--- src/rtl/led_pkg.sv ---
// Shared constants and level-step arithmetic for the LED output stages.
// Level math runs at a fixed 16-bit width so any PWM width up to 16 can reuse it.
package led_pkg;

    localparam int unsigned CHANNELS_DEF    = 8;
    localparam int unsigned PWM_BITS_DEF    = 8;
    localparam int unsigned FADE_LOG2_DEF   = 14;
    localparam int unsigned RISE_STEP_DEF   = 32;
    localparam int unsigned DECAY_SHIFT_DEF = 3;
    localparam int unsigned LVL_W           = 16;

    typedef enum logic [1:0] {
        FADE_HOLD  = 2'd0,
        FADE_RISE  = 2'd1,
        FADE_DECAY = 2'd2
    } fade_op_e;

    function automatic fade_op_e fade_sel(input logic tick, input logic bit_on,
                                          input logic nonzero);
        if (!tick)        return FADE_HOLD;
        else if (bit_on)  return FADE_RISE;
        else if (nonzero) return FADE_DECAY;
        else              return FADE_HOLD;
    endfunction

    // One extra bit on the sum so a large step saturates instead of wrapping.
    function automatic logic [LVL_W-1:0] sat_rise(input logic [LVL_W-1:0] level,
                                                  input logic [LVL_W-1:0] step,
                                                  input logic [LVL_W-1:0] max_val);
        logic [LVL_W:0] sum;
        sum = {1'b0, level} + {1'b0, step};
        if (sum > {1'b0, max_val}) return max_val;
        return sum[LVL_W-1:0];
    endfunction

    // Exponential decay with a minimum step of one so small levels still reach zero.
    function automatic logic [LVL_W-1:0] decay_step(input logic [LVL_W-1:0] level,
                                                    input int unsigned shift);
        logic [LVL_W-1:0] dec;
        if (level == '0) return '0;
        dec = level >> shift;
        if (dec == '0) dec = LVL_W'(1);
        return level - dec;
    endfunction

endpackage

--- src/rtl/led_fade_channel.sv ---
// One LED channel: fade level register, period-aligned shadow copy and PWM compare.
module led_fade_channel
    import led_pkg::*;
#(
    parameter int unsigned PWM_BITS    = PWM_BITS_DEF,
    parameter int unsigned RISE_STEP   = RISE_STEP_DEF,
    parameter int unsigned DECAY_SHIFT = DECAY_SHIFT_DEF
) (
    input  logic                clk,
    input  logic                rst_n,
    input  logic                en,
    input  logic                tick,
    input  logic                shadow_load,
    input  logic                pattern_bit,
    input  logic [PWM_BITS-1:0] pwm_cnt,
    output logic                led
);

    localparam logic [LVL_W-1:0] MAX_LVL = LVL_W'((1 << PWM_BITS) - 1);

    logic [PWM_BITS-1:0] level_q, level_d;
    logic [PWM_BITS-1:0] shadow_q, shadow_d;
    logic                led_q, led_d;
    fade_op_e            op;

    always_comb begin
        op      = fade_sel(tick, pattern_bit, level_q != '0);
        level_d = level_q;
        case (op)
            FADE_RISE:  level_d = PWM_BITS'(sat_rise(LVL_W'(level_q), LVL_W'(RISE_STEP), MAX_LVL));
            FADE_DECAY: level_d = PWM_BITS'(decay_step(LVL_W'(level_q), DECAY_SHIFT));
            default:    level_d = level_q;
        endcase
        // Shadow samples the pre-tick level, so duty only changes at period starts.
        shadow_d = shadow_load ? level_q : shadow_q;
        led_d    = en && (shadow_q > pwm_cnt);
    end

    always_ff @(posedge clk or negedge rst_n) begin
        if (!rst_n) begin
            level_q  <= '0;
            shadow_q <= '0;
            led_q    <= 1'b0;
        end else begin
            level_q  <= level_d;
            shadow_q <= shadow_d;
            led_q    <= led_d;
        end
    end

    assign led = led_q;

endmodule

--- src/rtl/led_fader.sv ---
// PWM fade output stage: prescaled fade tick, shared PWM counter and per-channel faders.
module led_fader
    import led_pkg::*;
#(
    parameter int unsigned CHANNELS    = CHANNELS_DEF,
    parameter int unsigned PWM_BITS    = PWM_BITS_DEF,
    parameter int unsigned FADE_LOG2   = FADE_LOG2_DEF,
    parameter int unsigned RISE_STEP   = RISE_STEP_DEF,
    parameter int unsigned DECAY_SHIFT = DECAY_SHIFT_DEF
) (
    input  logic                clk,
    input  logic                rst_n,
    input  logic                en,
    input  logic [CHANNELS-1:0] pattern_in,
    output logic [CHANNELS-1:0] led_out,
    output logic                tick_out
);

    logic [FADE_LOG2-1:0] presc_q, presc_d;
    logic [PWM_BITS-1:0]  pwm_cnt_q, pwm_cnt_d;
    logic                 tick_out_q, tick_out_d;
    logic                 tick, shadow_load;

    always_comb begin
        tick        = en && (presc_q == '1);
        shadow_load = en && (pwm_cnt_q == '1);
        presc_d     = en ? presc_q + FADE_LOG2'(1) : presc_q;
        pwm_cnt_d   = en ? pwm_cnt_q + PWM_BITS'(1) : pwm_cnt_q;
        tick_out_d  = tick;
    end

    always_ff @(posedge clk or negedge rst_n) begin
        if (!rst_n) begin
            presc_q    <= '0;
            pwm_cnt_q  <= '0;
            tick_out_q <= 1'b0;
        end else begin
            presc_q    <= presc_d;
            pwm_cnt_q  <= pwm_cnt_d;
            tick_out_q <= tick_out_d;
        end
    end

    assign tick_out = tick_out_q;

    for (genvar i = 0; i < CHANNELS; i++) begin : g_ch
        led_fade_channel #(
            .PWM_BITS   (PWM_BITS),
            .RISE_STEP  (RISE_STEP),
            .DECAY_SHIFT(DECAY_SHIFT)
        ) u_ch (
            .clk        (clk),
            .rst_n      (rst_n),
            .en         (en),
            .tick       (tick),
            .shadow_load(shadow_load),
            .pattern_bit(pattern_in[i]),
            .pwm_cnt    (pwm_cnt_q),
            .led        (led_out[i])
        );
    end

endmodule

--- config.mk ---
export PLATFORM = asap7
export DESIGN_NAME = led_fader
export DESIGN_NICKNAME = d
export VERILOG_FILES = /design/src/rtl/led_pkg.sv /design/src/rtl/led_fade_channel.sv /design/src/rtl/led_fader.sv
export SDC_FILE = /design/constraint.sdc
export NUM_CORES = 1
export LEC_CHECK = 0
export ABC_CLOCK_PERIOD_IN_PS = 310
export BUFFER_PORTS_ARGS = -buffer_cell BUFx2_ASAP7_75t_R
export CORE_MARGIN = 1.5
export CORE_UTILIZATION = 25
export CORNER = BC
export DETAILED_ROUTE_END_ITERATION = 6
export GPL_TIMING_DRIVEN = 0
export HOLD_SLACK_MARGIN = 15.0
export PLACE_DENSITY = 0.47
export SLEW_MARGIN = 30
export SYNTH_ARGS = -nofsm -noshare
export SYNTH_HDL_FRONTEND = slang
export SYNTH_SLANG_ARGS = --single-unit
--- constraint.sdc ---
# times in ps, capacitances in fF
create_clock -name clk -period 310 [get_ports clk]
set_clock_uncertainty 20 [all_clocks]
set_input_delay 0 -clock clk [delete_from_list [all_inputs] [get_ports clk]]
set_output_delay 0 -clock clk [all_outputs]
set_load 0.5 [all_outputs]
--- asap7_excerpts/config.mk ---
# Some lines of asap7/config.mk
# A value set with ?= is a default, which the design's own settings replace.
export DONT_USE_CELLS          = *x1p*_ASAP7* *xp*_ASAP7*
export DONT_USE_CELLS          += SDF* ICG*
export MIN_ROUTING_LAYER       ?= M2
export MIN_CLK_ROUTING_LAYER   ?= M4
export MAX_ROUTING_LAYER       ?= M7
--- asap7_excerpts/tech.lef ---
# Some lines of asap7/lef/asap7_tech_1x_201209.lef
LAYER M2
  TYPE ROUTING ;
  DIRECTION HORIZONTAL ;
  WIDTH 0.018 ;
  PITCH 0.045 0.036 ;
END M2
LAYER M3
  TYPE ROUTING ;
  DIRECTION VERTICAL ;
  PITCH 0.036 ;
  WIDTH 0.018 ;
END M3
LAYER M4
  TYPE ROUTING ;
  DIRECTION HORIZONTAL ;
  PITCH 0.048 ;
  WIDTH 0.024 ;
END M4
LAYER M5
  TYPE ROUTING ;
  DIRECTION VERTICAL ;
  PITCH 0.048 ;
  WIDTH 0.024 ;
END M5
LAYER M6
  TYPE ROUTING ;
  DIRECTION HORIZONTAL ;
  PITCH 0.064 ;
  WIDTH 0.032 ;
END M6
LAYER M7
  TYPE ROUTING ;
  DIRECTION VERTICAL ;
  PITCH 0.064 ;
  WIDTH 0.032 ;
  TYPE ROUTING ;
  DIRECTION VERTICAL ;
END M7
# Some lines of asap7/lef/asap7sc7p5t_28_R_1x_220121a.lef
SITE asap7sc7p5t
  CLASS CORE ;
  SIZE 0.054 BY 0.270 ;
END asap7sc7p5t
--- asap7_excerpts/setRC.tcl ---
# Some lines of asap7/setRC.tcl
# kohm/um and fF/um, for estimates until the routed wires are extracted.
set_layer_rc -layer M2 -resistance 4.62311E-02 -capacitance 1.84542E-01
set_layer_rc -layer M3 -resistance 3.63251E-02 -capacitance 1.53955E-01
set_layer_rc -layer M4 -resistance 2.03083E-02 -capacitance 1.89434E-01
set_layer_rc -layer M5 -resistance 1.93005E-02 -capacitance 1.71593E-01
set_layer_rc -layer M6 -resistance 1.18619E-02 -capacitance 1.76146E-01
set_layer_rc -layer M7 -resistance 1.25311E-02 -capacitance 1.47030E-01
set_wire_rc -signal -resistance 3.23151E-02 -capacitance 1.73323E-01
set_wire_rc -clock -resistance 5.13971E-02 -capacitance 1.44549E-01
--- asap7_excerpts/cells.lib ---
/* Parts of the Liberty data used for synthesis and timing (excerpt, values as in the source). It
   holds, for a selection of cell families, the type with the most instances after synthesis (run
   1). Some cells of the worst setup path after layout (run 1) are included. Delay tables are given
   for some arcs of that path, cut to the rows and columns near its slews and loads. Further tables
   are examples, with their first few index points only. All files have the units and conditions of
   the first. Everything else is left out. */
/* asap7/lib/NLDM/asap7sc7p5t_AO_RVT_FF_nldm_211120.lib.gz */
library (asap7sc7p5t_AO_RVT_FF_nldm_211120) {
  delay_model : table_lookup;
  capacitive_load_unit (1,ff);
  leakage_power_unit : "1pW";
  time_unit : "1ps";
  voltage_unit : "1V";
  nom_temperature : 0;
  nom_voltage : 0.77;
  operating_conditions (PVT_0P77V_0C) {
    process : 1;
    temperature : 0;
    voltage : 0.77;
  }
  lu_table_template (delay_template_7x7_x1) {
    variable_1 : input_net_transition;
    variable_2 : total_output_net_capacitance;
  }
  cell (AOI211x1_ASAP7_75t_R) {
    area : 0.17496;
    pin (Y) {
      direction : output;
      function : "(!A1 * !B * !C) + (!A2 * !B * !C)";
      timing () {
        related_pin : "A2";
        timing_sense : negative_unate;
        timing_type : combinational;
        cell_rise (delay_template_7x7_x1) {
          index_1 ("5, 10, 20, 40");
          index_2 ("0.72, 1.44");
          values ( \
            "9.44511, 12.2701", \
            "10.3902, 13.2441", \
            "11.7207, 14.8588", \
            "13.521, 17.0448" \
          );
        }
      }
    }
    pin (A1) {
      direction : input;
      capacitance : 0.91577;
      rise_capacitance : 0.9071;
      fall_capacitance : 0.91577;
    }
    pin (A2) {
      direction : input;
      capacitance : 0.997;
      rise_capacitance : 0.981187;
      fall_capacitance : 0.997;
    }
    pin (B) {
      direction : input;
      capacitance : 0.975073;
      rise_capacitance : 0.958762;
      fall_capacitance : 0.975073;
    }
    pin (C) {
      direction : input;
      capacitance : 1.05968;
      rise_capacitance : 1.05968;
      fall_capacitance : 1.05803;
    }
  }
}
/* asap7/lib/NLDM/asap7sc7p5t_INVBUF_RVT_FF_nldm_220122.lib.gz */
library (asap7sc7p5t_INVBUF_RVT_FF_nldm_211120) {
  lu_table_template (delay_template_7x7_x1) {
    variable_1 : input_net_transition;
    variable_2 : total_output_net_capacitance;
  }
  cell (BUFx2_ASAP7_75t_R) {
    area : 0.0729;
    pin (Y) {
      direction : output;
      function : "A";
      timing () {
        related_pin : "A";
        timing_sense : positive_unate;
        timing_type : combinational;
        cell_fall (delay_template_7x7_x1) {
          index_1 ("5, 10");
          index_2 ("2.88, 5.76, 11.52, 23.04");
          values ( \
            "15.6055, 19.421, 26.363, 39.8217", \
            "17.2451, 21.0313, 27.9712, 41.4448" \
          );
        }
      }
    }
    pin (A) {
      direction : input;
      capacitance : 0.577042;
      rise_capacitance : 0.577042;
      fall_capacitance : 0.576706;
    }
  }
  cell (INVx1_ASAP7_75t_R) {
    area : 0.04374;
    leakage_power () {
      value : 32.6162;
    }
    pin (Y) {
      direction : output;
      function : "!A";
    }
    pin (A) {
      direction : input;
      capacitance : 0.683716;
      rise_capacitance : 0.683678;
      fall_capacitance : 0.683716;
    }
  }
}
/* asap7/lib/NLDM/asap7sc7p5t_OA_RVT_FF_nldm_211120.lib.gz */
library (asap7sc7p5t_OA_RVT_FF_nldm_211120) {
  lu_table_template (delay_template_7x7_x1) {
    variable_1 : input_net_transition;
    variable_2 : total_output_net_capacitance;
  }
  power_lut_template (power_template_7x7_x1) {
    variable_1 : input_transition_time;
    variable_2 : total_output_net_capacitance;
  }
  cell (OA211x2_ASAP7_75t_R) {
    area : 0.11664;
    pin (Y) {
      direction : output;
      function : "(A1 * B * C) + (A2 * B * C)";
      timing () {
        related_pin : "A2";
        timing_sense : positive_unate;
        timing_type : combinational;
        cell_rise (delay_template_7x7_x1) {
          index_1 ("20, 40, 80");
          index_2 ("1.44, 2.88");
          values ( \
            "22.9453, 25.7867", \
            "27.1119, 30.025", \
            "32.6219, 35.5712" \
          );
        }
      }
    }
    pin (A1) {
      direction : input;
      capacitance : 0.541166;
      rise_capacitance : 0.536639;
      fall_capacitance : 0.541166;
    }
    pin (A2) {
      direction : input;
      capacitance : 0.570419;
      rise_capacitance : 0.570067;
      fall_capacitance : 0.570419;
    }
    pin (B) {
      direction : input;
      capacitance : 0.437017;
      rise_capacitance : 0.437017;
      fall_capacitance : 0.430291;
    }
    pin (C) {
      direction : input;
      capacitance : 0.447261;
      rise_capacitance : 0.447261;
      fall_capacitance : 0.439142;
    }
  }
  cell (OA21x2_ASAP7_75t_R) {
    area : 0.10206;
    leakage_power () {
      value : 118.393;
    }
    pin (Y) {
      direction : output;
      function : "(A1 * B) + (A2 * B)";
      internal_power () {
        related_pin : "B";
        when : "(!A1 * A2)";
        rise_power (power_template_7x7_x1) {
          index_1 ("5, 10");
          index_2 ("1.44, 2.88, 5.76");
          values ( \
            "0.2211, 0.231332, 0.242734", \
            "0.215092, 0.224645, 0.236653" \
          );
        }
      }
    }
    pin (A1) {
      direction : input;
      capacitance : 0.618357;
      rise_capacitance : 0.61012;
      fall_capacitance : 0.618357;
    }
    pin (A2) {
      direction : input;
      capacitance : 0.64849;
      rise_capacitance : 0.64849;
      fall_capacitance : 0.648421;
    }
    pin (B) {
      direction : input;
      capacitance : 0.636321;
      rise_capacitance : 0.636321;
      fall_capacitance : 0.629252;
    }
  }
}
/* asap7/lib/NLDM/asap7sc7p5t_SIMPLE_RVT_FF_nldm_211120.lib.gz */
library (asap7sc7p5t_SIMPLE_RVT_FF_nldm_250407) {
  lu_table_template (delay_template_7x7) {
    variable_1 : input_net_transition;
    variable_2 : total_output_net_capacitance;
  }
  cell (NAND2x1_ASAP7_75t_R) {
    area : 0.08748;
    cell_leakage_power : 73.0228;
    leakage_power () {
      value : 73.0228;
    }
    pin (Y) {
      direction : output;
      function : "(!A) + (!B)";
    }
    pin (A) {
      direction : input;
      capacitance : 1.07898;
      rise_capacitance : 1.07898;
      fall_capacitance : 1.04531;
    }
    pin (B) {
      direction : input;
      capacitance : 1.08055;
      rise_capacitance : 1.07894;
      fall_capacitance : 1.08055;
    }
  }
  cell (OR3x1_ASAP7_75t_R) {
    area : 0.08748;
    pin (Y) {
      direction : output;
      function : "(A) + (B) + (C)";
      timing () {
        related_pin : "C";
        timing_sense : positive_unate;
        timing_type : combinational;
        cell_fall (delay_template_7x7) {
          index_1 ("5, 10, 20, 40");
          index_2 ("5.76, 11.52");
          values ( \
            "33.9556, 47.627", \
            "34.8433, 48.5186", \
            "36.5426, 50.231", \
            "39.4055, 53.1461" \
          );
        }
      }
    }
    pin (A) {
      direction : input;
      capacitance : 0.653695;
      rise_capacitance : 0.653695;
      fall_capacitance : 0.652467;
    }
    pin (B) {
      direction : input;
      capacitance : 0.613187;
      rise_capacitance : 0.60146;
      fall_capacitance : 0.613187;
    }
    pin (C) {
      direction : input;
      capacitance : 0.646268;
      rise_capacitance : 0.633163;
      fall_capacitance : 0.646268;
    }
  }
}
/* asap7/lib/NLDM/asap7sc7p5t_SEQ_RVT_FF_nldm_220123.lib */
library (asap7sc7p5t_SEQ_RVT_FF_nldm_220123) {
  lu_table_template (delay_template_7x7) {
    variable_1 : input_net_transition;
    variable_2 : total_output_net_capacitance;
  }
  power_lut_template (passive_power_template_7x1) {
    variable_1 : input_transition_time;
  }
  cell (DFFASRHQNx1_ASAP7_75t_R) {
    area : 0.37908;
    leakage_power () {
      value : 190.671;
    }
    pin (QN) {
      direction : output;
      function : "IQN";
      timing () {
        related_pin : "CLK";
        timing_sense : non_unate;
        timing_type : rising_edge;
        cell_fall (delay_template_7x7) {
          index_1 ("10, 20");
          index_2 ("2.88, 5.76");
          values ( \
            "48.2945, 57.9249", \
            "51.0991, 60.73" \
          );
        }
      }
    }
    pin (CLK) {
      direction : input;
      capacitance : 0.503152;
      rise_capacitance : 0.503152;
      fall_capacitance : 0.502958;
      internal_power () {
        when : "(!D * !RESETN * !SETN * !QN)";
        rise_power (passive_power_template_7x1) {
          index_1 ("5, 10");
          values ( \
            "0.3345, 0.32966" \
          );
        }
      }
    }
    pin (D) {
      direction : input;
      capacitance : 0.623429;
      rise_capacitance : 0.623429;
      fall_capacitance : 0.620511;
    }
    pin (RESETN) {
      direction : input;
      capacitance : 0.802909;
      rise_capacitance : 0.802909;
      fall_capacitance : 0.800303;
    }
    pin (SETN) {
      direction : input;
      capacitance : 1.16446;
      rise_capacitance : 1.16211;
      fall_capacitance : 1.16446;
    }
    ff (IQN,IQNN) {
      clear : "!SETN";
      clocked_on : "CLK";
      next_state : "!D";
      preset : "!RESETN";
    }
  }
}
# Yosys cells after proc, flatten, opt, wreduce, memory -nomap -nowiden
# Cells that the tools add are included.
[totals]
regBits = 159
in_bits = 11
output_inout_bits = 9
[classes]
n_addsub = 18
magnitude_cmp = 16
eq_ne = 18
mux = 120
n_reduce_logical = 42
[op_table]
columns = ["op", "count"]
rows = [
  ["$mux W8", 48],
  ["$logic_not A16 Y1", 8],
  ["$pmux W8 S2", 8],
  ["$add A8 B6 Y9 const B", 8],
  ["$gt A9 B8 Y1 const B", 8],
  ["$gt A8 B8 Y1", 8],
  ["$logic_not A8 Y1", 8],
  ["$reduce_bool A8 Y1", 8],
  ["$sub A8 B8 Y8", 8],
  ["$mux W2", 24],
  ["$mux W5", 8],
  ["$mux W1", 32],
  ["$eq A2 B1 Y1 const B", 8],
  ["$eq A2 B2 Y1 const B", 8],
  ["$reduce_bool A2 Y1", 8],
  ["$add A14 B1 Y14 const B", 1],
  ["$eq A14 B14 Y1 const B", 1],
  ["$logic_and A1 B1 Y1", 10],
  ["$add A8 B1 Y8 const B", 1],
  ["$eq A8 B8 Y1 const B", 1],
]

# Logic depth before layout (Yosys ltp)
# Gate-level depths: netlist (run 1).
[logic_depth]
word_depth = 11
ltp_mapped = 10

# Cells and area by module
# A second synthesis (run 1) with hierarchy kept.
[unflattened]
cells_unflattened = 1180
hier_area_um2 = 161.211
[by_module_without_submodules]
columns = ["mod", "n_inst", "cells_each", "area_per_inst_um2", "seq_area_each_um2"]
rows = [
  ["led_fade_channel", 8, 137, 18.254, 6.444],
  ["led_fader", 1, 84, 15.178, 8.719],
]

# Worst setup path before layout (run 1)
# Ideal clock, no wire load.
[synth_path]
path_type = "register to register"
startpoint = "register g_ch[3].u_ch.level_q[5]"
endpoint = "register g_ch[3].u_ch.level_q[4]"
setup_ps = 14.7
t_arrival_ps = 240.7
setup_slack_ps = 34.5
path_stages_with_launch = 11
synth_period_minus_slack_ps = 275.5
cell_sequence = "DFFASRHQNx1 -> BUFx2 -> AND4x1 -> OAI21x1 -> INVx1 -> FAx1 -> MAJx2 -> MAJx2 -> XNOR2x2 -> OR3x1 -> OA21x2"
[synth_via]
elab_chain_cells = 7
word_cells_on_any_way = 22
classes_between = "add/sub (2); order compare (1); eq/ne (2); mux (13); reduce/logical (4)"
[synth_lines]
columns = ["element", "line_no", "source"]
rows = [
  ["start, declared", "led_fade_channel.sv:21", "logic [PWM_BITS-1:0] level_q, level_d;"],
  ["start signal, assigned", "led_fade_channel.sv:45", "level_q <= level_d;"],
  ["parallel branches: the longest is 7 deep, another holds $add A8 B6 Y9", "-", ""],
]
# Several ways; the timed one is not identified. The select of a mux whose other input is x is not followed.
# A chain may end at the register's enable or synchronous reset.

# Worst setup path after layout (run 1)
[layout_path]
startpoint = "register presc_q[1]"
endpoint = "register g_ch[5].u_ch.level_q[6]"
[layout_via]
elab_chain_cells = 5
word_cells_on_any_way = 7
classes_between = "eq/ne (3); mux (2); reduce/logical (2)"
[layout_lines]
columns = ["element", "line_no", "source"]
rows = [
  ["start, declared", "led_fader.sv:19", "logic [FADE_LOG2-1:0] presc_q, presc_d;"],
  ["start signal, assigned", "led_fader.sv:38", "presc_q <= presc_d;"],
  ["$eq A14 B14 Y1 (*)", "led_fader.sv:25", "tick = en && (presc_q == '1);"],
  ["$logic_and A1 B1 Y1 (*)", "led_fader.sv:25", ""],
  ["$mux W2 (*)", "led_pkg.sv:20", "if (!tick) return FADE_HOLD;"],
  ["$eq A2 B2 Y1 or $eq A2 B1 Y1 (tied branches)", "led_fade_channel.sv:29", "case (op)"],
  ["$pmux W8 S2 or $reduce_bool A2 Y1 (tied branches)", "-", ""],
  ["end signal, assigned", "led_fade_channel.sv:45", ""],
  ["end, declared", "led_fade_channel.sv:21", ""],
]
# Every way passes the cells marked *; elsewhere a longest branch is shown, timed or not.

# Cells and area after synthesis (run 1), for the excerpt's cell types
[synth_cells_by_type]
columns = ["lib_cell", "count", "total_area_um2"]
rows = [
  ["DFFASRHQNx1", 159, 60.274],
  ["OA21x2", 122, 12.451],
  ["INVx1", 117, 5.118],
  ["NAND2x1", 105, 9.185],
  ["BUFx2", 63, 4.593],
  ["OR3x1", 54, 4.724],
  ["OA211x2", 18, 2.100],
  ["AOI211x1", 6, 1.050],
  ["types not in the excerpt (33)", 471, 55.448],
  ["all cells", 1115, 154.942],
]

# Cell delays on the worst setup path of the routed design (run 1)
# With extracted wires. A load is pins plus wire; the timer also models wire resistance, so a delay can differ from the table's value at that load.
[layout_launch]
path_type = "register to register"
launch_clock_arrival_ps = 60.8
[layout_arcs]
columns = ["lib_cell", "pins", "edge_in_out", "wire_delay_in_ps", "input_slew_ps", "fanout", "output_load_fF", "arc_delay_ps"]
rows = [
  ["DFFASRHQNx1", "CLK -> QN", "rise -> fall", 0.0, 10.8, 3, 3.04, 48.9],
  ["OR2x2", "A -> Y", "fall -> fall", 0.4, 28.2, 3, 2.14, 22.6],
  ["OR3x1", "C -> Y", "fall -> fall", 0.2, 10.3, 6, 6.32, 35.6],
  ["OR3x1", "B -> Y", "fall -> fall", 0.9, 37.9, 6, 9.19, 47.3],
  ["OR2x2", "A -> Y", "fall -> fall", 2.3, 53.4, 1, 0.61, 23.6],
  ["BUFx2", "A -> Y", "fall -> fall", 0.0, 7.0, 7, 7.57, 21.1],
  ["OR3x1", "A -> Y", "fall -> fall", 2.5, 24.9, 2, 1.99, 27.3],
  ["AOI211x1", "A2 -> Y", "fall -> rise", 0.2, 15.9, 1, 0.76, 11.3],
  ["OA211x2", "A2 -> Y", "rise -> rise", 0.1, 22.2, 1, 1.00, 22.5],
]
[layout_path_end]
t_arrival_ps = 327.7
required_ps = 334.7
setup_slack_ps = 7.0

==> flow_metrics.env, run 1 <==
export IMPL_critPathRequiredTime_ps=335
export IMPL_grtUsageTotal_pct=6.022
export IMPL_numCtsBuffers=17
export IMPL_cp_data_arrival_time_ps=328
export IMPL_crit_family="simple AND/OR/NAND/NOR gates"
export IMPL_critPathSlowestCell="DFFASRHQNx1"
export IMPL_final_util_pct=29.97
export IMPL_start_kind="flip-flop"
export IMPL_async_flop_share_pct=100.0
export IMPL_timing_hold_ws_ps=20.70
export IMPL_root_buffer="BUFx8"
export IMPL_grt_overflow_total=0
export IMPL_initial_core_util_pct=25.39
export IMPL_outcome="finished, final reports clean"
export IMPL_power_density_nw_per_um2=18660
export IMPL_wl_m4_um=213
export IMPL_clk_transition_reported_paths_ps=11
export IMPL_h_tree_depth=4
export IMPL_cts_max_path_buffers=2
export IMPL_yosys_area_top_type_share_pct=38.90
export IMPL_synthCells=1115
export IMPL_cts_tree="done"
export IMPL_comb_power_share_pct=36.9
export IMPL_yosys_area_top_type="DFFASRHQNx1"
export IMPL_seqPwrFrac_pct=35.0
export IMPL_wl_m3_um=1860
export IMPL_finalSetupTns_ps=0
export IMPL_netSwitchingFraction_pct=34.58
export IMPL_post_route_period_util_pct=97.73
export IMPL_grt_max_degree=52
export IMPL_dieArea_um2=778.1
export IMPL_critPathMaxStageDelay_ps=49
export IMPL_diodes=0
export IMPL_portBuffers=19
export IMPL_nNetsFinal=1412
export IMPL_hold_class="reg2reg"
export IMPL_rows=91
export IMPL_area_growth_pct=18.04
export IMPL_die_w_um=27.90
export IMPL_grt_pass1_vias=10590
export IMPL_slew_headroom_pct=60.28
export IMPL_ant_nets=0
export IMPL_intPower_mw=2.232
export IMPL_m2Wirelength_um=1708
export IMPL_critPathMaxFanout=7
export IMPL_drc=0
export IMPL_period_needed_ps=303.0
export IMPL_ys_top_cells_by_area="DFFASRHQNx1 (39%), OA21x2 (8.0%), NAND2x1 (5.9%), XNOR2x2 (4.7%), INVx1 (3.3%)"
export IMPL_tightest_slew_ps=127.1
export IMPL_power_switching_mw=1.180
export IMPL_clock_latency_ps=63
export IMPL_dpl_hpwl_um=2675
export IMPL_clock_sink_count=159
export IMPL_viasPerCell=7.340
export IMPL_synth_ff_type="DFFASRHQNx1"
export IMPL_crit_chain="OR2x2 -> OR3x1 -> OR3x1 -> OR2x2 -> BUFx2 -> OR3x1 -> AOI211x1 -> OA211x2"
export IMPL_yosys_register_bits=159
export IMPL_critPathCaptureType="flip-flop"
export IMPL_ys_types=41
export IMPL_drive_gt1_share_pct=37.01
export IMPL_chipHeight_um=27.90
export IMPL_gp_congestion=0.5633
export IMPL_wl_um=3830
export IMPL_syn_area_um2=154.9
export IMPL_path_class="reg2reg"
export IMPL_ios=20
export IMPL_place_area_um2=169.6
export IMPL_vias=11650
export IMPL_maxCapViolCount=0
export IMPL_synth_avg_cell_area_um2=0.1390
export IMPL_crit_path_frequent_cell="OR3x1"
export IMPL_grt_pass1_wl_um=5871
export IMPL_final_fill_count=2803
export IMPL_max_freq_ghz=3.301
export IMPL_p_leak_nw=101.6
export IMPL_drtIter0Drc=318
export IMPL_ys_warn_count=1
export IMPL_clkPwrFrac_pct=28.1
export IMPL_synth_common_cells="DFFASRHQNx1 (159), OA21x2 (122), INVx1 (117)"
export IMPL_fp_coreArea_um2=610.3
export IMPL_ys_seq_area_share_pct=38.90
export IMPL_ir_drop_mv=6.294
export IMPL_drv_slew=0
export IMPL_hold_violations=0
export IMPL_finalSetupViolCount=0
export IMPL_post_route_cell_area_um2=182.9
export IMPL_rsz0062_at_grt="false"
export IMPL_drtPass1Iterations=4
export IMPL_synth_most_common_cell="DFFASRHQNx1"
export IMPL_wl_per_cell_um=2.413
export IMPL_path_buf_inv=1
-- through the flow --
| stage | setup slack [ps] | std cells | power (mW) |
|---|---|---|---|
| 6_report | 7.023 | 1587 | 3.412 |
| 5_1_grt | 0.6659 | 1587 | 3.525 |
| 4_1_cts | 0.1623 | 1586 | 3.427 |
| 3_5_place_dp | -0.8058 | 1477 | 2.431 |
| 3_3_place_gp | 2.719 | 1474 | 2.427 |
| 2_1_floorplan | 34.54 | 1273 | 2.243 |
-- layout make-up --
cell class	instances	area (um^2)	area share (%)
Clock inverter	12	1.560	0.8530
Buffer	71	5.380	2.942
Sequential cell	159	60.27	32.96
Clock buffer	20	5.949	3.253
Timing Repair Buffer	100	8.106	4.432
Multi-Input combinational cell	765	84.11	45.99
Tie cell	159	6.955	3.803
Tap cell	182	5.307	2.902
Inverter	119	5.249	2.870
-- worst reg2reg max path, stage by stage, from the launching register on --
cell         delay, ps
DFFASRHQNx1         49
OR2x2               23
OR3x1               36
OR3x1               48
OR2x2               26
BUFx2               21
OR3x1               30
AOI211x1            12
OA211x2             23
-- repair_timing --
item	CTS	global route
endpoints found under the setup margin	10	9
endpoints found under the hold margin	249	0
setup buffers	1	1
gates resized for setup	1	5
hold buffers	76	0
cloned	0	0
-- sequential cells by signal, summed over array words and instances, names as in the netlist --
signal	count
g_ch.u_ch.level_q	64
g_ch.u_ch.shadow_q	64
presc_q	14
g_ch.u_ch.led	8
pwm_cnt_q	8
tick_out	1
-- path summary, 6_finish.rpt --
kind	startpoint	endpoint	slack, ps	cells after the start
setup / recovery	presc_q[1]	g_ch[5].u_ch.level_q[6]	7	8
hold / removal	g_ch[3].u_ch.shadow_q[0]	g_ch[3].u_ch.shadow_q[0]	21	1
setup reg to reg	presc_q[1]	g_ch[5].u_ch.level_q[6]	7	8
hold reg to reg	g_ch[3].u_ch.shadow_q[0]	g_ch[3].u_ch.shadow_q[0]	21	1
max in group asynchronous	rst_n	g_ch[7].u_ch.level_q[0]	124	12
min in group asynchronous	rst_n	presc_q[7]	24	10
-- cell families (layout without fill, tap and decap cells) --
family | after synthesis | in the layout | synth area share, %
buffers and inverters | 190 | 322 | 6.813
flip-flops | 159 | 159 | 38.90
AND/OR/NAND/NOR | 328 | 328 | 19.14
XOR/XNOR | 55 | 55 | 5.693
AO/OA/AOI/OAI | 341 | 341 | 25.53
adder cells (fa/ha/maj) | 41 | 41 | 3.896
other | 1 | 159 | 0.02823
-- power by group through the flow --
stage / combinational [mW] / clock (mW) / sequential [mW]
final: 1.26 / 0.959 / 1.19
after global routing: 1.31 / 1.00 / 1.21
after CTS: 1.26 / 0.975 / 1.20
after detailed placement: 1.22 / 0 / 1.21
after global placement: 1.21 / 0 / 1.22
after floorplan: 1.07 / 0 / 1.18
-- placed cells by master (no fill, tap or decap), drive strengths merged, types with 32 or more instances in the layout --
| master | instances |
|---|---|
| DFFASRHQN | 159 |
| TIEHI | 159 |
| OR3 | 54 |
| AND2 | 44 |
| INV | 129 |
| XNOR2 | 45 |
| NAND2 | 105 |
| BUF | 191 |
| AO21 | 45 |
| AOI21 | 43 |
| MAJ | 32 |
| OA21 | 122 |
-- metal layers --
| metal | part of all wire, % | GRT usage (%) | up-vias |
|---|---|---|---|
| M3 | 49 | 11.91 | 472 |
| M6 | 0 | 0 | 0 |
| M2 | 45 | 15.04 | 6903 |
| M1 | - | - | 4234 |
| M5 | 1.3 | 1.031 | 0 |
| M4 | 5.6 | 1.309 | 39 |
| M7 | 0 | 0 | - |
No activity file was read; power rests on OpenSTA's default activity.
==> run 2: changes to the inputs <==
--- a/config.mk
+++ b/config.mk
@@ -13,2 +13,3 @@
 export DETAILED_ROUTE_END_ITERATION = 6
+export GPL_ROUTABILITY_DRIVEN = 1
 export GPL_TIMING_DRIVEN = 0
==> constraint.sdc (replaced) <==
# times in ps, capacitances in fF
create_clock -name clk -period 310 [get_ports clk]
set_clock_uncertainty 20 [all_clocks]
set_input_delay 62 -clock clk [delete_from_list [all_inputs] [get_ports clk]]
set_output_delay 62 -clock clk [all_outputs]
set_load 0.5 [all_outputs]
==> run 2 against run 1 <==
Power is 0.72% lower. Clock power hardly changed. Critical path depth stayed put. Worst hold slack worse by 2.3 ps. Final cell count is 4.1% lower. Combinational power hardly changed. Sequential share of layout area is 0.88 points higher. First-iteration DRC count is 5.3% lower. Flip-flop and latch count stayed put. Count of clock-buffer cells in the layout stayed put. Design area is 2.6% lower. Register-to-register slack hardly changed. Critical endpoint is now g_ch[1].u_ch.level_q[5].
==> flow_metrics.env, run 2 (synthesis results as in run 1) <==
export IMPL_outcome="finished, final reports clean"
export IMPL_die_w_um=27.90
export IMPL_root_buffer="BUFx8"
export IMPL_wl_um=3798
export IMPL_top_regs="g_ch.u_ch.level_q (64), g_ch.u_ch.shadow_q (64), presc_q (14)"
export IMPL_critPathMaxFanout=10
export IMPL_numCtsBuffers=17
export IMPL_finalSetupTns_ps=0
export IMPL_viasPerCell=7.470
export IMPL_final_cell_mix="DFFASRHQNx1 (159), TIEHIx1 (159), OA21x2 (122), INVx1 (116), NAND2x1 (105)"
export IMPL_initial_core_util_pct=25.39
export IMPL_dpl_hpwl_um=2675
export IMPL_maxCapViolCount=0
export IMPL_vias=11370
export IMPL_drc=0
export IMPL_tightest_slew_ps=130.3
export IMPL_hold_class="in2reg"
export IMPL_critPathCaptureType="flip-flop"
export IMPL_start_kind="flip-flop"
export IMPL_max_freq_ghz=3.307
export IMPL_wl_m3_um=1835
export IMPL_grt_overflow_total=0
export IMPL_diodes=0
export IMPL_clock_sink_count=159
export IMPL_post_route_period_util_pct=97.55
export IMPL_p_leak_nw=98.43
export IMPL_ios=20
export IMPL_wl_m4_um=214
export IMPL_area_growth_pct=14.97
export IMPL_grtUsageTotal_pct=5.950
export IMPL_nNetsFinal=1347
export IMPL_drive_gt1_share_pct=33.96
export IMPL_pre_cts_ws_ps=-16.46
export IMPL_critPathRequiredTime_ps=334
export IMPL_hold_violations=0
export IMPL_gp_congestion=0.5633
export IMPL_h_tree_depth=4
export IMPL_dieArea_um2=778.1
export IMPL_grt_pass1_vias=10220
export IMPL_drv_slew=0
export IMPL_rsz0062_at_grt="false"
export IMPL_worst_slack_ps=7.604
export IMPL_chipHeight_um=27.90
export IMPL_power_density_nw_per_um2=19020
export IMPL_rows=91
export IMPL_ant_nets=0
export IMPL_cp_data_arrival_time_ps=326
export IMPL_drtIter0Drc=301
export IMPL_cts_tree="done"
export IMPL_grt_pass1_wl_um=5770
export IMPL_clock_latency_ps=63
export IMPL_wl_per_cell_um=2.495
export IMPL_finalSetupViolCount=0
export IMPL_fp_coreArea_um2=610.3
export IMPL_cts_max_path_buffers=2
export IMPL_clk_transition_reported_paths_ps=11
export IMPL_slew_headroom_pct=59.29
export IMPL_period_needed_ps=302.4
export IMPL_path_class="reg2reg"
export IMPL_m2Wirelength_um=1699
export IMPL_grt_max_degree=52
export IMPL_drtPass1Iterations=4
export IMPL_ir_drop_mv=6.274
export IMPL_portBuffers=19
==> run 2: cell types whose count changed in the layout (fill, tap and decap cells not counted) <==
| cell | before | now |
|---|---|---|
| BUFx2 | 157 | 93 |
| BUFx3 | 7 | 6 |
==> run 2: power by group <==
part	total, mW	switching, mW	internal, mW
logic	1.23	0.561	0.672
clock network	0.959	0.383	0.576
registers	1.19	0.229	0.965
total	3.39	1.17	2.21
==> run 2: per-stage QoR <==
stage,power (mW),utilization (%),hold slack [ps],cell area [um^2],std cells
after floorplan,2.243,-,18.45,161.9,1273
after CTS,3.406,29.17,15.28,178.0,1522
final,3.387,29.19,18.38,178.1,1522
after global routing,3.500,29.19,16.02,178.1,1522
after detailed placement,2.431,27.78,20.76,169.6,1477
after global placement,2.427,27.62,20.19,168.5,1474
==> run 2: timing repair <==
item / 4_1_cts / 5_1_grt
setup buffers: 1 / 0
setup endpoints to repair: 10 / 8
resized for setup: 1 / 5
hold buffers: 12 / 0
endpoints found under the hold margin: 71 / 0
cloned: 0 / 0
==> run 2: path summary, 6_finish.rpt <==
path                                          start                        to  slack [ps]  cells after the start
setup / recovery                         presc_q[3]   g_ch[1].u_ch.level_q[5]           8                      8
min in group asynchronous                     rst_n                presc_q[5]          24                      4
hold reg to reg            g_ch[3].u_ch.shadow_q[0]  g_ch[3].u_ch.shadow_q[0]          21                      1
setup reg to reg                         presc_q[3]   g_ch[1].u_ch.level_q[5]           8                      8
hold / removal                        pattern_in[2]   g_ch[2].u_ch.level_q[5]          18                      3
max in group asynchronous                     rst_n   g_ch[7].u_ch.level_q[5]         133                      6
==> run 2: cell type report <==
cell class,instances,area (um^2)
inverter,119,5.249
fill,2757,432.2
clock inverter,12,1.560
multi-input combinational,765,84.11
clock buffer,20,5.949
tap,182,5.307
tie,159,6.955
buffer,71,5.380
timing repair buffer,35,3.353
sequential,159,60.27
==> run 2: layer usage <==
layer	track usage, %	part of all wire (%)
M4	1.314	5.6
M6	0	0
M5	1.031	1.3
M2	14.97	45
M3	11.65	48
M7	0	0
==> run 2: worst max-delay path, cell delays in order, from the launching register on <==
cell and delay, ps:
DFFASRHQNx1 53, OR4x1 36, OR5x1 33, OR5x2 48, BUFx4f 26, INVx2 16
AND4x1 24, AOI211x1 10, NOR2x1 10
==> run 3: changes to the inputs <==
CELL_PAD_IN_SITES_DETAIL_PLACEMENT = 1   (was default)
CELL_PAD_IN_SITES_GLOBAL_PLACEMENT = 1   (was default)
PLACE_DENSITY = 0.53   (was 0.47)
==> run 3 against run 2 <==
Largest cell class unchanged. Largest power group unchanged. Combinational power about the same. Via count increased by 0.78%. Clock power increased by 5%.
==> flow_metrics.env, run 3 (synthesis results as in run 1) <==
export IMPL_netSwitchingFraction_pct=33.64
export IMPL_initial_core_util_pct=25.39
export IMPL_final_cell_mix="DFFASRHQNx1 (159), TIEHIx1 (159), OA21x2 (122), INVx1 (116), NAND2x1 (105)"
export IMPL_final_cells=1526
export IMPL_critPathCaptureType="flip-flop"
export IMPL_drtPass1Iterations=4
export IMPL_viasPerCell=7.509
export IMPL_seqPwrFrac_pct=34.6
export IMPL_top_regs="g_ch.u_ch.level_q (64), g_ch.u_ch.shadow_q (64), presc_q (14)"
export IMPL_clock_sink_count=159
export IMPL_gp_congestion=0.5504
export IMPL_grt_max_degree=61
export IMPL_dpl_hpwl_um=2832
export IMPL_power_switching_mw=1.162
export IMPL_maxCapViolCount=0
export IMPL_root_buffer="BUFx8"
export IMPL_final_util_pct=29.23
export IMPL_slew_headroom_pct=61.13
export IMPL_post_route_period_util_pct=96.99
export IMPL_fin_total_pwr_mw=3.453
export IMPL_cts_tree="done"
export IMPL_area_growth_pct=15.15
export IMPL_finalSetupViolCount=0
export IMPL_worst_slack_ps=9.332
export IMPL_tightest_slew_ps=124.4
export IMPL_clkPwrFrac_pct=29.4
export IMPL_max_freq_ghz=3.326
export IMPL_dp_cells=1477
export IMPL_nNetsFinal=1351
export IMPL_h_tree_depth=4
export IMPL_start_kind="flip-flop"
export IMPL_ios=20
export IMPL_pre_cts_ws_ps=-20.10
export IMPL_wl_per_cell_um=2.671
export IMPL_fp_coreArea_um2=610.3
export IMPL_comb_power_share_pct=36.0
export IMPL_cp_data_arrival_time_ps=326
export IMPL_power_density_nw_per_um2=19350
export IMPL_drv_slew=0
export IMPL_chipHeight_um=27.90
export IMPL_dieArea_um2=778.1
export IMPL_portBuffers=19
export IMPL_ant_nets=0
export IMPL_cts_max_path_buffers=2
export IMPL_vias=11460
export IMPL_drive_gt1_share_pct=34.08
export IMPL_drc=0
export IMPL_critPathMaxFanout=10
export IMPL_hold_violations=0
export IMPL_grt_overflow_total=0
export IMPL_die_w_um=27.90
export IMPL_hold_class="in2reg"
export IMPL_period_needed_ps=300.7
export IMPL_numCtsBuffers=17
export IMPL_clock_latency_ps=64
export IMPL_outcome="finished, final reports clean"
export IMPL_finalSetupTns_ps=0
export IMPL_path_class="reg2reg"
export IMPL_critPathRequiredTime_ps=335
export IMPL_ir_drop_mv=7.530
export IMPL_diodes=0
export IMPL_intPower_mw=2.291
export IMPL_rrSetupSlack_ps=9
export IMPL_drtIter0Drc=228
export IMPL_rsz0062_at_grt="false"
export IMPL_clk_transition_reported_paths_ps=11
export IMPL_final_fill_count=3211
export IMPL_rows=91
export IMPL_p_leak_nw=99.02
export IMPL_wl_um=4076
export IMPL_grt_pass1_vias=10690
export IMPL_grt_pass1_wl_um=6193
export IMPL_grtUsageTotal_pct=6.473
## run 3: cell types whose count changed in the layout (fill, tap and decap cells not counted), moves of 2 or more
| cell | delta |
|---|---|
| BUFx2 | +3 |
| BUFx3 | +3 |
| BUFx12 | +3 |
| INVx4 | +3 |
| CKINVDCx5p33 | -2 |
| INVx5 | -6 |
## run 3: worst max-delay path, stage by stage, from the launching register on
cell,delay [ps]
DFFASRHQNx1,51
OR4x1,29
OR3x1,28
OR3x2,35
BUFx4f,27
BUFx4f,25
AO21x1,32
AND2x2,21
AOI21x1,8
## run 3: power by group through the flow
stage | registers [mW] | clock network [mW] | logic, mW
CTS | 1.20 | 1.03 | 1.24
finish | 1.20 | 1.01 | 1.24
global placement | 1.22 | 0 | 1.21
floorplan | 1.18 | 0 | 1.07
detailed placement | 1.21 | 0 | 1.23
global route | 1.21 | 1.06 | 1.30
## run 3: worst paths after layout
check                           depth (start not counted)                       end                startpoint
worst max-delay path                                    8   g_ch[0].u_ch.level_q[1]               presc_q[12]
worst min register to register                          1  g_ch[3].u_ch.shadow_q[0]  g_ch[3].u_ch.shadow_q[0]
worst max register to register                          8   g_ch[0].u_ch.level_q[1]               presc_q[12]
max in group asynchronous                               5   g_ch[3].u_ch.level_q[4]                     rst_n
min in group asynchronous                               4   g_ch[7].u_ch.level_q[3]                     rst_n
worst min-delay path                                    5   g_ch[5].u_ch.level_q[5]             pattern_in[5]
## run 3: cell type report
type,count,area (um^2),share of cell area [%]
Multi-Input combinational cell,765,84.10,47.14
Sequential cell,159,60.27,33.78
Clock buffer,26,6.969,3.906
Tie cell,159,6.955,3.898
Buffer,71,5.380,3.015
Tap cell,182,5.307,2.975
Inverter,119,5.249,2.942
Timing Repair Buffer,39,3.689,2.068
Clock inverter,6,0.4957,0.2778
## run 3: stage by stage
stage | hold slack [ps] | instance area, um^2
after detailed placement | 20.61 | 169.6
after floorplan | 18.45 | 161.9
final | 17.95 | 178.4
after CTS | 15.19 | 178.1
after global placement | 19.74 | 168.5
after global routing | 17.51 | 178.4
## run 3: timing repair
item                                    CTS  global route
endpoints found under the hold margin    64             0
resized for setup                         1             4
hold buffers                             13             0
endpoints found under the setup margin    6            15
setup buffers                             1             3
## run 3: layer usage
layer	vias up	global-route usage (%)	wire length, um
M7	-	0	0
M6	0	0	0
M5	0	1.176	49
M4	36	1.463	208
M3	404	13.06	2023
M2	6907	15.75	1794
M1	4112	-	-
